<file path="config.mk">
export PLATFORM = asap7
export DESIGN_NAME = esi_manifest_mmio_reader
export DESIGN_NICKNAME = d
export VERILOG_FILES = /design/src/rtl/esi_manifest_pkg.sv /design/src/rtl/esi_manifest_word_sel.sv /design/src/rtl/esi_manifest_mmio_reader.sv
export SDC_FILE = /design/constraint.sdc
export NUM_CORES = 1
export LEC_CHECK = 0
export CAP_MARGIN = 20
export CORE_MARGIN = 2.5
export CORE_UTILIZATION = 65
export CORNER = WC
export DETAILED_ROUTE_END_ITERATION = 6
export DONT_BUFFER_PORTS = 1
export MAX_ROUTING_LAYER = M5
export PLACE_DENSITY = 0.8
export SYNTH_ARGS = -nofsm -noshare
export SYNTH_HDL_FRONTEND = slang
export SYNTH_HIERARCHICAL = 1
export SYNTH_MINIMUM_KEEP_SIZE = 0
export SYNTH_SLANG_ARGS = --single-unit
</file>
<file path="constraint.sdc">
# times in ps, capacitances in fF
create_clock -name clk -period 550 [get_ports clk]
set_input_delay 55 -clock clk [delete_from_list [all_inputs] [get_ports clk]]
set_output_delay 55 -clock clk [all_outputs]
set_load 3 [all_outputs]
</file>
<file path="src/rtl/esi_manifest_pkg.sv">
// Shared constants and helpers for the ESI manifest MMIO reader.
// Latency: n/a (declarations only).
// Backpressure: n/a.
package esi_manifest_pkg;

  // Header word layout.
  localparam int unsigned SIZE_LSB    = 0;
  localparam int unsigned VERSION_LSB = 32;

  // Bytes per 64-bit MMIO word.
  localparam int unsigned WORD_BYTES  = 8;

  // Number of data words needed to carry 'size' manifest bytes.
  function automatic int unsigned num_words(input int unsigned size);
    return (size + WORD_BYTES - 1) / WORD_BYTES;
  endfunction

endpackage

</file>
<file path="src/rtl/esi_manifest_word_sel.sv">
// Maps a word index to the header word or a zero-padded manifest data word.
// Latency: purely combinational.
// Backpressure: none; the caller owns all handshaking.
module esi_manifest_word_sel
  import esi_manifest_pkg::*;
#(
  parameter int unsigned COMPRESSED_MANIFEST_SIZE = 1,
  parameter int unsigned ESI_VERSION              = 1,
  parameter int unsigned IDX_WIDTH                = 29
) (
  input  logic [IDX_WIDTH-1:0]                      idx,
  input  logic [COMPRESSED_MANIFEST_SIZE-1:0][7:0]  compressed_manifest,
  output logic [63:0]                               word,
  output logic                                      range_err
);

  localparam int unsigned NUM_WORDS = num_words(COMPRESSED_MANIFEST_SIZE);
  // Select width for the data-word table; the table is rounded up to a power
  // of two so every select value addresses a real (possibly zero) entry.
  localparam int unsigned SEL_WIDTH = (NUM_WORDS > 1) ? $clog2(NUM_WORDS) : 1;
  localparam int unsigned TBL_WORDS = 1 << SEL_WIDTH;
  // Compare width wide enough for both the full index and NUM_WORDS, so a
  // large address can never wrap into the valid range.
  localparam int unsigned CMP_WIDTH = (IDX_WIDTH > 63) ? IDX_WIDTH + 1 : 64;

  logic [TBL_WORDS-1:0][63:0] words;
  logic [CMP_WIDTH-1:0]       idx_ext;
  logic [CMP_WIDTH-1:0]       num_words_ext;
  logic [SEL_WIDTH-1:0]       sel;

  // Lay the manifest bytes out little-endian inside each word, zero past the end.
  for (genvar b = 0; b < TBL_WORDS * WORD_BYTES; b++) begin : g_byte
    if (b < COMPRESSED_MANIFEST_SIZE) begin : g_live
      assign words[b / WORD_BYTES][8 * (b % WORD_BYTES) +: 8] = compressed_manifest[b];
    end else begin : g_pad
      assign words[b / WORD_BYTES][8 * (b % WORD_BYTES) +: 8] = 8'h00;
    end
  end

  assign idx_ext       = CMP_WIDTH'(idx);
  assign num_words_ext = CMP_WIDTH'(NUM_WORDS);
  assign range_err     = (idx_ext > num_words_ext);
  // Data word k lives at table entry k-1; only meaningful when 1 <= idx <= NUM_WORDS.
  assign sel           = SEL_WIDTH'(idx_ext - CMP_WIDTH'(1));

  // Header at index 0, data words after it, zero for anything out of range.
  always_comb begin
    word = '0;
    if (idx_ext == '0) begin
      word[SIZE_LSB +: 32]    = 32'(COMPRESSED_MANIFEST_SIZE);
      word[VERSION_LSB +: 32] = 32'(ESI_VERSION);
    end else if (!range_err) begin
      word = words[sel];
    end
  end

endmodule

</file>
<file path="src/rtl/esi_manifest_mmio_reader.sv">
// Serves the compressed ESI manifest over a 64-bit MMIO read channel.
// Latency: 2-stage pipeline; response valid the cycle after the edge following accept.
// Backpressure: response holds under !resp_ready; s1 absorbs one more request, then req_ready drops.
module esi_manifest_mmio_reader
  import esi_manifest_pkg::*;
#(
  parameter int unsigned COMPRESSED_MANIFEST_SIZE = 1,
  parameter int unsigned ESI_VERSION              = 1,
  parameter int unsigned ADDR_WIDTH               = 32
) (
  input  logic                                      clk,
  input  logic                                      rst,
  input  logic [COMPRESSED_MANIFEST_SIZE-1:0][7:0]  compressed_manifest,
  input  logic                                      req_valid,
  output logic                                      req_ready,
  input  logic [ADDR_WIDTH-1:0]                     req_addr,
  output logic                                      resp_valid,
  input  logic                                      resp_ready,
  output logic [63:0]                               resp_data,
  output logic                                      resp_error
);

  localparam int unsigned IDX_WIDTH = ADDR_WIDTH - 3;

  logic                 s1_valid;
  logic [IDX_WIDTH-1:0] s1_idx;
  logic                 s1_misaligned;
  logic                 s2_load;
  logic                 req_fire;
  logic [63:0]          sel_word;
  logic                 sel_range_err;
  logic                 s1_err;

  esi_manifest_word_sel #(
    .COMPRESSED_MANIFEST_SIZE (COMPRESSED_MANIFEST_SIZE),
    .ESI_VERSION              (ESI_VERSION),
    .IDX_WIDTH                (IDX_WIDTH)
  ) u_word_sel (
    .idx                 (s1_idx),
    .compressed_manifest (compressed_manifest),
    .word                (sel_word),
    .range_err           (sel_range_err)
  );

  // Stage 2 advances when it is empty or its current word is being consumed.
  // req_ready therefore has a combinational path from resp_ready, never from req_valid.
  assign s2_load   = s1_valid && (!resp_valid || resp_ready);
  assign req_ready = !s1_valid || s2_load;
  assign req_fire  = req_valid && req_ready;
  assign s1_err    = s1_misaligned || sel_range_err;

  // Stage 1: capture the word index and alignment error of each accepted request.
  always_ff @(posedge clk or posedge rst) begin
    if (rst) begin
      s1_valid      <= 1'b0;
      s1_idx        <= '0;
      s1_misaligned <= 1'b0;
    end else if (req_fire) begin
      s1_valid      <= 1'b1;
      s1_idx        <= req_addr[ADDR_WIDTH-1:3];
      s1_misaligned <= |req_addr[2:0];
    end else if (s2_load) begin
      s1_valid      <= 1'b0;
    end
  end

  // Stage 2: response register; reload wins over handshake clear so there is no bubble.
  always_ff @(posedge clk or posedge rst) begin
    if (rst) begin
      resp_valid <= 1'b0;
      resp_data  <= '0;
      resp_error <= 1'b0;
    end else if (s2_load) begin
      resp_valid <= 1'b1;
      resp_data  <= s1_err ? 64'h0 : sel_word;
      resp_error <= s1_err;
    end else if (resp_valid && resp_ready) begin
      resp_valid <= 1'b0;
    end
  end

endmodule

</file>
Word-level counts from Yosys, hierarchy flattened

Index checks and enable logic that the tools add are counted.

Add/sub/neg operators: 1
$lt $le $gt $ge: 2
Muxes and demuxes: 9
Reductions and logical operators: 12

Operator list:

| operator                                                                          | count |
|---|---|
| 64-bit 2-to-1 mux                                                                 | 4 |
| 64-bit zero test                                                                  | 1 |
| 29-bit by 1-bit greater-than comparator with 1-bit output (second input constant) | 1 |
| 8-bit 2-to-1 mux                                                                  | 1 |
| 1-bit 2-to-1 mux                                                                  | 4 |
| 2-bit nonzero test                                                                | 2 |
| 1-bit logical AND                                                                 | 3 |
| 1-bit logical OR                                                                  | 3 |
| 3-bit OR reduction                                                                | 1 |
| 1-bit zero test                                                                   | 2 |
| 1-bit by 2-bit less-than comparator with 1-bit output (second input constant)     | 1 |
| 1-bit subtractor (second input constant)                                          | 1 |

Flip-flop bits (word level): 97
Input bits: 44
Output and inout bits: 67
Logic and storage cells: 30

Longest topological paths before layout

Gate-level depths: netlist of the first run.

Depth after elaboration: 6
Mapped depth: 9
Mapped depth without buffers: 8

Hierarchy

Netlist of the first run, hierarchy kept.

By module, submodules not included:

| module                   | times used | cells an instance | area each (um2) | seq. area each (um2) |
|---|---|---|---|---|
| esi_manifest_mmio_reader | 1          | 500               | 70.276          | 36.771 |
| esi_manifest_word_sel    | 1          | 78                | 6.488           | 0.000 |

Worst setup path before layout of the first run

No wires, ideal clock.

Path kind: register to register
Start point: register s1_idx[16]
End point: register resp_data[32]
Setup time: 38.5 ps
Arrival time: 469.9 ps
Required time: 511.5 ps
Setup slack: 41.6 ps
Cell stages (with the launch flop): 10
Path buffers: 2
Period minus slack after synthesis: 508.4 ps
Path through: DFFASRHQNx1 > INVx1 > OR4x1 > OR5x1 > NOR2x2 > NAND3x1 > BUFx2 > BUFx2 > OR5x1 > OAI21x1

Cells in the longest elaborated chain, start to end: 4
Elaborated cells between the ends (all ways): 6
Classes of those cells: order compare: 1; mux: 3; reduce/logical: 2

Ends and longest elaborated chain:

| element                                                     | line                           | RTL |
|---|---|---|
| from (decl)                                                 | esi_manifest_mmio_reader.sv:26 | `logic [IDX_WIDTH-1:0] s1_idx;` |
| from (signal assigned)                                      | esi_manifest_mmio_reader.sv:60 | `s1_idx <= req_addr[ADDR_WIDTH-1:3];` |
| 29-bit by 1-bit greater-than comparator with 1-bit output * | esi_manifest_word_sel.sv:42    | `assign range_err = (idx_ext > num_words_ext);` |
| named net sel_range_err                                     | esi_manifest_mmio_reader.sv:31 | `logic sel_range_err;` |
| 64-bit 2-to-1 mux                                           | esi_manifest_word_sel.sv:52    | `end else if (!range_err) begin` |
| 64-bit 2-to-1 mux                                           | esi_manifest_word_sel.sv:49    | `if (idx_ext == '0) begin` |
| 64-bit 2-to-1 mux *                                         | esi_manifest_mmio_reader.sv:75 | `resp_data <= s1_err ? 64'h0 : sel_word;` |
| to (signal assigned)                                        | esi_manifest_mmio_reader.sv:75 |  |
| to (decl)                                                   | esi_manifest_mmio_reader.sv:19 | `output logic [63:0] resp_data,` |

Mark *: on every way through the listed nets, which the timed path passes. The rest lies on a longest branch.
A chain may end at the register's enable or synchronous reset.

Worst setup path after layout of the first run

Start point: register s1_idx[16]
End point: register resp_error

Cells in the longest elaborated chain, start to end: 2

Ends and longest elaborated chain:

| element                                                   | line                           | RTL |
|---|---|---|
| 29-bit by 1-bit greater-than comparator with 1-bit output | esi_manifest_word_sel.sv:42    |  |
| named net sel_range_err                                   | esi_manifest_mmio_reader.sv:31 |  |
| 1-bit logical OR                                          | esi_manifest_mmio_reader.sv:50 | `assign s1_err = s1_misaligned \|\| sel_range_err;` |
| to (signal assigned)                                      | esi_manifest_mmio_reader.sv:76 | `resp_error <= s1_err;` |
| to (decl)                                                 | esi_manifest_mmio_reader.sv:20 | `output logic resp_error` |

The timed path passes the listed nets, and every way through them passes these cells.

==> results.json, run 1 <==
{
  "outcome": "complete, no violations",
  "synth.distinct_cells": 24,
  "ys_seq_area_share_pct": 47.9,
  "drt_iter0_drc": 204,
  "regArea_sq_um": 36.8,
  "clock-root-buffer": "BUFx4",
  "power.leakage_uw": 0.788,
  "cts_tree": "done",
  "vias": 5017,
  "drv_cap": 0,
  "drv_slew": 0,
  "nFillCells": 559,
  "vias_per_cell": 6.27,
  "m2_length_um": 501,
  "hp-class": "primary input to flop",
  "cts-root-to-sink-buffers": 2,
  "initial_core_util_pct": 67.5,
  "timing.final.crit_share_pct": 93.5,
  "synth_seq_cells": 97,
  "area_growth_pct": 10.4,
  "core_sq_um": 114,
  "p_per_area_mw_per_mm2": 3270,
  "cts.sinks": 97,
  "r2r_start": "s1_idx[16]$_DFFE_PP0P_",
  "synth_area_per_cell_sq_um": 0.133,
  "htree_levels": 3,
  "vdd_ir_drop_max_uv": 1910,
  "yosys_warnings": 33,
  "syn_area_sq_um": 76.8,
  "grt_max_degree": 72,
  "crit_start": "s1_idx[16]$_DFFE_PP0P_",
  "criticalPathCategory": "flop to flop",
  "final_common_cell": "INVx1",
  "grt_pass1_vias": 4780,
  "post_drt_wl_per_cell_um": 1.96,
  "dieArea_sq_um": 252,
  "tns_ps": 0,
  "finalHoldWorstSlack_ps": 5.80,
  "overflow": 0,
  "drive_above_1_share_pct": 22.3,
  "place_hpwl_um": 1090,
  "wl_m4_um": 184,
  "io_buffers": 0,
  "io_pins": 111,
  "cts_buffers": 9,
  "setup.worst_path.end_class": "flop",
  "m3_wirelength_um": 786,
  "cp_data_arrival_time_ps": 603,
  "crit_fanout": 13,
  "fp.dieW_um": 15.9,
  "syn_inst": 578,
  "grt_pass1_wl_um": 2440,
  "layout_common_cells": "161 x INVx1, 97 x DFFASRHQNx1, 97 x TIEHIx1",
  "num_rows": 39,
  "setup_viol_count_final": 0,
  "multiInputGateArea_sq_um": 24.2,
  "worstMarginPinSlew_ps": 254,
  "die_h_um": 15.9,
  "routed_wl_um": 1570,
  "hp-start": "resp_ready",
  "period_needed_ps": 514,
  "maxSlewHeadroom_pct": 20.6,
  "clkSlewWorstSetupHoldPaths_ps": 40,
  "track_usage_pct": 9.79,
  "fin_nets": 761,
  "rsz0062_at_grt": "no",
  "drc": 0,
  "antenna_left": 0,
  "clock_skew_ps": 6.99,
  "n_antenna_cell": 0,
  "globalplace.congestion": 0.574,
  "crit_required_ps": 639,
  "startpoint_type": "flop",
  "max_freq_ghz": 1.94,
  "drtPass1Iterations": 4,
  "finalHoldViolCount": 0,
  "clk_latency_ps": 94,
  "post-cts-setup-buffers": 0
}
per-stage QoR:
step | instances | area, sq um | total power (uW) | worst slack [ps] | utilization [%]
2_1_floorplan | 728 | 83.3 | 177 | 41.2 | -
3_3_place_gp | 719 | 78.1 | 168 | 60.6 | 68.7
3_5_place_dp | 719 | 78.1 | 169 | 48.8 | 68.7
4_1_cts | 799 | 84.7 | 276 | 43.0 | 74.5
5_1_grt | 800 | 84.8 | 286 | 24.6 | 74.5
6_report | 800 | 84.8 | 277 | 35.8 | 74.5
synth_stat cells (all sizes together):
master | n | area (sq um)
AND5 | 7 | 0.816
AND3 | 1 | 0.0875
OR3 | 2 | 0.175
TIELO | 1 | 0.0437
OA31 | 1 | 0.219
OA21 | 32 | 3.27
TIEHI | 1 | 0.0437
OR5 | 66 | 7.70
NOR3 | 1 | 0.160
NOR2 | 4 | 0.525
OR2 | 31 | 2.71
DFFASRHQN | 97 | 36.8
NAND3 | 1 | 0.160
BUF | 97 | 8.53
NAND2 | 2 | 0.233
OR4 | 5 | 0.510
OAI21 | 65 | 7.58
AND4 | 1 | 0.102
INV | 163 | 7.13
path summary, 6_finish.rpt:
check,endpoint,slack (ps),cells past startpoint
min in group asynchronous,resp_data[49]$_DFFE_PP0P_,11,2
worst max register to register,resp_error$_DFFE_PP0P_,36,8
worst min register to register,resp_data[3]$_DFFE_PP0P_,81,1
max in group asynchronous,s1_idx[9]$_DFFE_PP0P_,375,3
worst min-delay path,s1_valid$_DFFE_PP0P_,6,2
worst max-delay path,resp_error$_DFFE_PP0P_,36,8
power by group:
group          switching, uW  internal [uW]  leakage (uW)
clock                   50.2           48.9        0.0334
sequential              2.53            115         0.203
combinational           35.1           24.5         0.552
total                   87.8            189         0.788
cell type report:
cell class	count	share of cell area (%)
inverter	163	8.48
clock buffer	15	2.20
multi-input combinational	219	28.6
tap	78	2.68
clock inverter	1	0.0860
tie	152	7.84
timing repair buffer	75	6.73
sequential	97	43.4
state kept, by name (all words and copies together), names as in the netlist:
signal         count
resp_data         64
resp_valid         1
resp_error         1
s1_misaligned      1
s1_idx            29
s1_valid           1
what timing repair did:
action                                 in CTS  in global routing
resized for setup                           0                  0
hold buffers                               64                  1
endpoints found under the hold margin     101                  1
worst max-delay path, stage by stage, from the launching register on:
cell and delay [ps]:
DFFASRHQNx1 88, INVx1 18, OR4x1 59, OR5x1 89, NOR2x2 41, NAND3x1 51, BUFx2 67, OR4x1 62
OA21x2 29
logic make-up (layout without fill, tap and decap cells):
logic type,Yosys count,after routing,synth area share [%]
buffers and inverters,260,254,20.4
and+or+nand+nor,121,121,17.2
AOI/OAI and AO/OA,98,98,14.4
DFF,97,97,47.9
other,2,152,0.114
metal layers:
layer	part of all wire [%]	track usage, %
M6	0	-
M5	6.1	3.14
M3	50	15.7
M4	12	3.30
M7	0	-
M2	32	14.6
(Power assumes the default switching activity.)
==> inputs of run 2 (changes only) <==
BUFFER_PORTS_ARGS = -buffer_cell BUFx2_ASAP7_75t_R   (was unset)
CORE_UTILIZATION = 58   (was 65)
DONT_BUFFER_PORTS = unset   (was 1)
==> results.json, run 2 (synthesis gave the netlist of run 1 again) <==
{
  "p_per_area_mw_per_mm2": 3040,
  "power.leakage_uw": 0.944,
  "ctsResizeCount": 0,
  "tns_ps": 0,
  "drv_slew": 0,
  "crit_end": "resp_data[32]$_DFFE_PP0P_",
  "cp_data_arrival_time_ps": 570,
  "clk_latency_ps": 96,
  "drc": 0,
  "reg2reg_to": "resp_data[32]$_DFFE_PP0P_",
  "startpoint_type": "flop",
  "n_antenna_cell": 0,
  "power.share.sequential_pct": 42.8,
  "die_h_um": 16.5,
  "timing.final.crit_share_pct": 92.1,
  "switching_share_pct": 32.6,
  "grt_pass1_vias": 4794,
  "rrSetupSlack_ps": 44,
  "clock-root-buffer": "BUFx4",
  "routed_wl_um": 1500,
  "p_sw_uw": 89.7,
  "dieArea_sq_um": 272,
  "final_common_cell": "INVx1",
  "clkSlewWorstSetupHoldPaths_ps": 42,
  "drv_cap": 0,
  "overflow": 0,
  "place_area_sq_um": 86.1,
  "clkPwrFrac_pct": 36.8,
  "max_freq_ghz": 1.98,
  "fin_nets": 838,
  "worstMarginPinSlew_ps": 219,
  "crit_start": "s1_idx[16]$_DFFE_PP0P_",
  "regMostFlops": "resp_data",
  "drive_above_1_share_pct": 29.8,
  "clock_skew_ps": 7.28,
  "vdd_ir_drop_max_uv": 1450,
  "design_area_sq_um": 90.5,
  "period_needed_ps": 506,
  "drtPass1Iterations": 4,
  "globalplace.congestion": 0.573,
  "htree_levels": 3,
  "post_drt_wl_per_cell_um": 1.70,
  "maxSlewHeadroom_pct": 31.7,
  "cts_tree": "done",
  "antenna_left": 0,
  "largest_register_ffs": 64,
  "setup_viol_count_final": 0,
  "core_sq_um": 127,
  "criticalPathCategory": "flop to flop",
  "grt_pass1_wl_um": 2390,
  "track_usage_pct": 8.86,
  "hp-class": "primary input to flop",
  "cts.sinks": 97,
  "finalPower_uw": 275,
  "setup.worst_path.end_class": "flop",
  "pwr-share-comb_pct": 20.3,
  "drt_iter0_drc": 155,
  "rsz0062_at_grt": "no",
  "outcome": "complete, no violations",
  "post-cts-setup-buffers": 0,
  "crit_fanout": 21,
  "layout_common_cells": "161 x INVx1, 147 x BUFx2, 97 x DFFASRHQNx1, 97 x TIEHIx1, 66 x OR5x1",
  "r2r_start": "s1_idx[16]$_DFFE_PP0P_",
  "r2r.worst_path.cells": 7,
  "area_growth_pct": 17.9,
  "cts_buffers": 9,
  "place_hpwl_um": 1120,
  "fp.dieW_um": 16.5,
  "grt_max_degree": 66,
  "io_buffers": 110,
  "io_pins": 111,
  "vias": 5179,
  "initial_core_util_pct": 60.6,
  "crit_required_ps": 614,
  "num_rows": 41,
  "intPower_uw": 185,
  "top_regs": "resp_data x64, s1_idx x29",
  "finalHoldViolCount": 0,
  "vias_per_cell": 5.88,
  "cts-root-to-sink-buffers": 2
}
## run 2: worst max-delay path: stages, from the launching register on
cell         delay [ps]
DFFASRHQNx1          88
INVx1                20
OR4x1                59
OR5x1                86
NOR2x2               39
NAND3x1              73
OR5x1                92
OAI21x1              16
## run 2: per-layer routing
metal	track usage [%]	up-vias	routed length, um
M7	-	-	0
M6	-	0	0
M5	2.59	0	77
M4	3.64	63	192
M3	13.4	278	719
M2	13.7	2748	512
M1	-	2090	-
## run 2: repair_timing
item / in CTS / in global routing
hold buffers: 32 / 1
endpoints found under the setup margin: 0 / 0
endpoints found under the hold margin: 31 / 2
## run 2: area by class of cell
type / count / area, sq um
Timing Repair Buffer: 152 / 11.3
Fill cell: 668 / 36.3
Sequential cell: 97 / 36.8
Inverter: 163 / 7.19
Tie cell: 152 / 6.65
Clock inverter: 3 / 0.219
Clock buffer: 13 / 1.71
Tap cell: 82 / 2.39
Multi-Input combinational cell: 219 / 24.2
## run 2: metrics by stage
stage	instances	hold WS, ps	worst slack (ps)	utilization (%)
floorplan	728	47.5	41.2	-
global placement	832	82.7	58.7	68.0
detailed placement	832	83.1	49.1	68.0
CTS	880	3.76	45.1	71.3
global route	881	5.67	23.4	71.4
finish	881	11.7	43.7	71.4
## run 2: power groups by stage
stage | combinational, uW | sequential, uW | clock (uW)
floorplan | 55.6 | 121 | 0
global placement | 51.7 | 121 | 0
detailed placement | 52.3 | 121 | 0
CTS | 55.4 | 118 | 102
global route | 59.5 | 118 | 107
finish | 56.0 | 118 | 101
## run 2: how the worst min path moves through the flow
stage,cells past startpoint,from,slack [ps],end
final,3,req_addr[26],12,s1_idx[23]$_DFFE_PP0P_
after global routing,3,req_addr[16],6,s1_idx[13]$_DFFE_PP0P_
after CTS,2,rst,4,resp_data[51]$_DFFE_PP0P_
after detailed placement,1,resp_data[32]$_DFFE_PP0P_,83,resp_data[32]$_DFFE_PP0P_
after global placement,1,resp_data[56]$_DFFE_PP0P_,83,resp_data[56]$_DFFE_PP0P_
after floorplan,1,resp_ready,48,resp_valid$_DFFE_PP0P_
==> inputs of run 3 (changes only) <==
CORE_UTILIZATION = 52   (was 58)
PLACE_DENSITY = 0.72   (was 0.8)
==> results.json, run 3 (synthesis gave the netlist of run 1 again) <==
{
  "overflow": 0,
  "stdcell_count": 886,
  "drtPass1Iterations": 3,
  "largest_register_ffs": 64,
  "tns_ps": 0,
  "ctsHoldBuffers": 32,
  "outcome": "complete, no violations",
  "dieArea_sq_um": 294,
  "io_buffers": 110,
  "setup.worst_path.end_class": "flop",
  "max_freq_ghz": 2.02,
  "hp-start": "req_addr[15]",
  "clkSlewWorstSetupHoldPaths_ps": 43,
  "clk_latency_ps": 96,
  "cts_tree": "done",
  "num_rows": 44,
  "grt_pass1_vias": 4899,
  "period_needed_ps": 496,
  "critPathTopFamily": "simple AND/OR/NAND/NOR gates",
  "cts-root-to-sink-buffers": 2,
  "grt_pass1_wl_um": 2490,
  "dpl.cell_count": 838,
  "crit_slowest_cell": "DFFASRHQNx1",
  "post-cts-setup-buffers": 0,
  "rsz0062_at_grt": "no",
  "io_pins": 111,
  "cp_cell_sequence": "INVx1, OR4x1, OR5x1, NOR2x2, AND5x1, INVx1, OR5x1, OAI21x1",
  "regMostFlops": "resp_data",
  "setup_viol_count_final": 0,
  "ctsResizeCount": 0,
  "initial_core_util_pct": 53.4,
  "hp-class": "primary input to flop",
  "crit_fanout": 10,
  "drv_cap": 0,
  "rrSetupSlack_ps": 54,
  "reg2reg_to": "resp_data[7]$_DFFE_PP0P_",
  "holdPathStages": 3,
  "vias": 5172,
  "clock_skew_ps": 6.99,
  "routed_wl_um": 1540,
  "power.leakage_uw": 0.939,
  "drv_slew": 0,
  "final_common_cell": "INVx1",
  "fin_nets": 837,
  "grt_max_degree": 71,
  "cts.sinks": 97,
  "cp_data_arrival_time_ps": 559,
  "top_regs": "resp_data x64, s1_idx x29",
  "vdd_ir_drop_max_uv": 1270,
  "antenna_left": 0,
  "finalPower_uw": 272,
  "n_antenna_cell": 0,
  "drc": 0,
  "vias_per_cell": 5.84,
  "p_per_area_mw_per_mm2": 3010,
  "finalHoldViolCount": 0,
  "track_usage_pct": 8.35,
  "clock-root-buffer": "BUFx4",
  "worst-path-buf-inv": 2,
  "htree_levels": 3,
  "core_sq_um": 144,
  "place_hpwl_um": 1130,
  "fp.dieW_um": 17.2,
  "drt_iter0_drc": 216,
  "max_stage_delay_ps": 88,
  "r2r.worst_path.cells": 8,
  "maxSlewHeadroom_pct": 24.2,
  "area_growth_pct": 17.8,
  "finalHoldWorstSlack_ps": 11.6,
  "startpoint_type": "flop",
  "holdPathEnd": "s1_idx[12]$_DFFE_PP0P_",
  "timing.final.crit_share_pct": 90.1,
  "post_drt_wl_per_cell_um": 1.73,
  "nFillCells": 789,
  "r2r_start": "s1_idx[25]$_DFFE_PP0P_",
  "globalplace.congestion": 0.556,
  "criticalPathCategory": "flop to flop",
  "drive_above_1_share_pct": 29.7,
  "worstMarginPinSlew_ps": 243,
  "cts_buffers": 9,
  "layout_common_cells": "161 x INVx1, 149 x BUFx2, 97 x DFFASRHQNx1, 97 x TIEHIx1, 66 x OR5x1",
  "crit_required_ps": 613,
  "die_h_um": 17.2
}
-- run 3: cell count changes in the layout (fill, tap and decap cells not counted) --
cell    before  now
BUFx2      147  149
BUFx3        2    1
BUFx6f       2    1
BUFx8        1    0
INVx3        3    2
INVx4        1    2
-- run 3: how the worst max path moves through the flow --
| stage | depth (start not counted) | start | slack (ps) | endpoint |
|---|---|---|---|---|
| after floorplan | 1 | rst | 41 | resp_data[0]$_DFFE_PP0P_ |
| after global placement | 8 | s1_idx[16]$_DFFE_PP0P_ | 67 | resp_data[6]$_DFFE_PP0P_ |
| after detailed placement | 8 | s1_idx[25]$_DFFE_PP0P_ | 61 | resp_data[7]$_DFFE_PP0P_ |
| after CTS | 8 | s1_idx[25]$_DFFE_PP0P_ | 57 | resp_data[7]$_DFFE_PP0P_ |
| after global routing | 8 | s1_idx[16]$_DFFE_PP0P_ | 42 | resp_data[5]$_DFFE_PP0P_ |
| final | 8 | s1_idx[25]$_DFFE_PP0P_ | 54 | resp_data[7]$_DFFE_PP0P_ |
-- run 3: worst reg2reg max path: stages (launching register included) --
cell	delay [ps]
DFFASRHQNx1	88
INVx1	19
OR4x1	60
OR5x1	85
NOR2x2	39
AND5x1	67
INVx1	14
OR5x1	75
OAI21x1	16
-- run 3: where the power goes --
part | switching, uW | internal [uW] | leakage, uW | total (uW)
registers | 2.45 | 115 | 0.203 | 118
clock network | 53.8 | 44.3 | 0.0321 | 98.1
logic | 33.5 | 21.5 | 0.704 | 55.8
-- run 3: layout make-up --
class / instances / area, sq um / area share, %
Clock buffer: 13 / 1.60 / 1.77
Sequential cell: 97 / 36.8 / 40.7
Tie cell: 152 / 6.65 / 7.35
Multi-Input combinational cell: 219 / 24.2 / 26.8
Timing Repair Buffer: 151 / 11.1 / 12.3
Tap cell: 88 / 2.57 / 2.84
Clock inverter: 3 / 0.233 / 0.258
Inverter: 163 / 7.19 / 7.95
-- run 3: metal layers --
layer	global-route usage (%)	up-vias	wire [um]
M1	-	2088	-
M2	13.5	2747	564
M3	12.6	270	736
M4	3.15	67	173
M5	2.16	0	62
M6	-	0	0
M7	-	-	0
-- run 3: metrics by stage --
step                      setup slack, ps  instance area (sq um)  utilization [%]
after detailed placement             61.2                   86.2             60.0
after global placement               66.8                   86.2             60.0
after floorplan                      41.2                   83.3                -
final                                54.4                   90.4             62.9
after global routing                 41.8                   90.4             62.9
after CTS                            56.5                   90.4             62.9
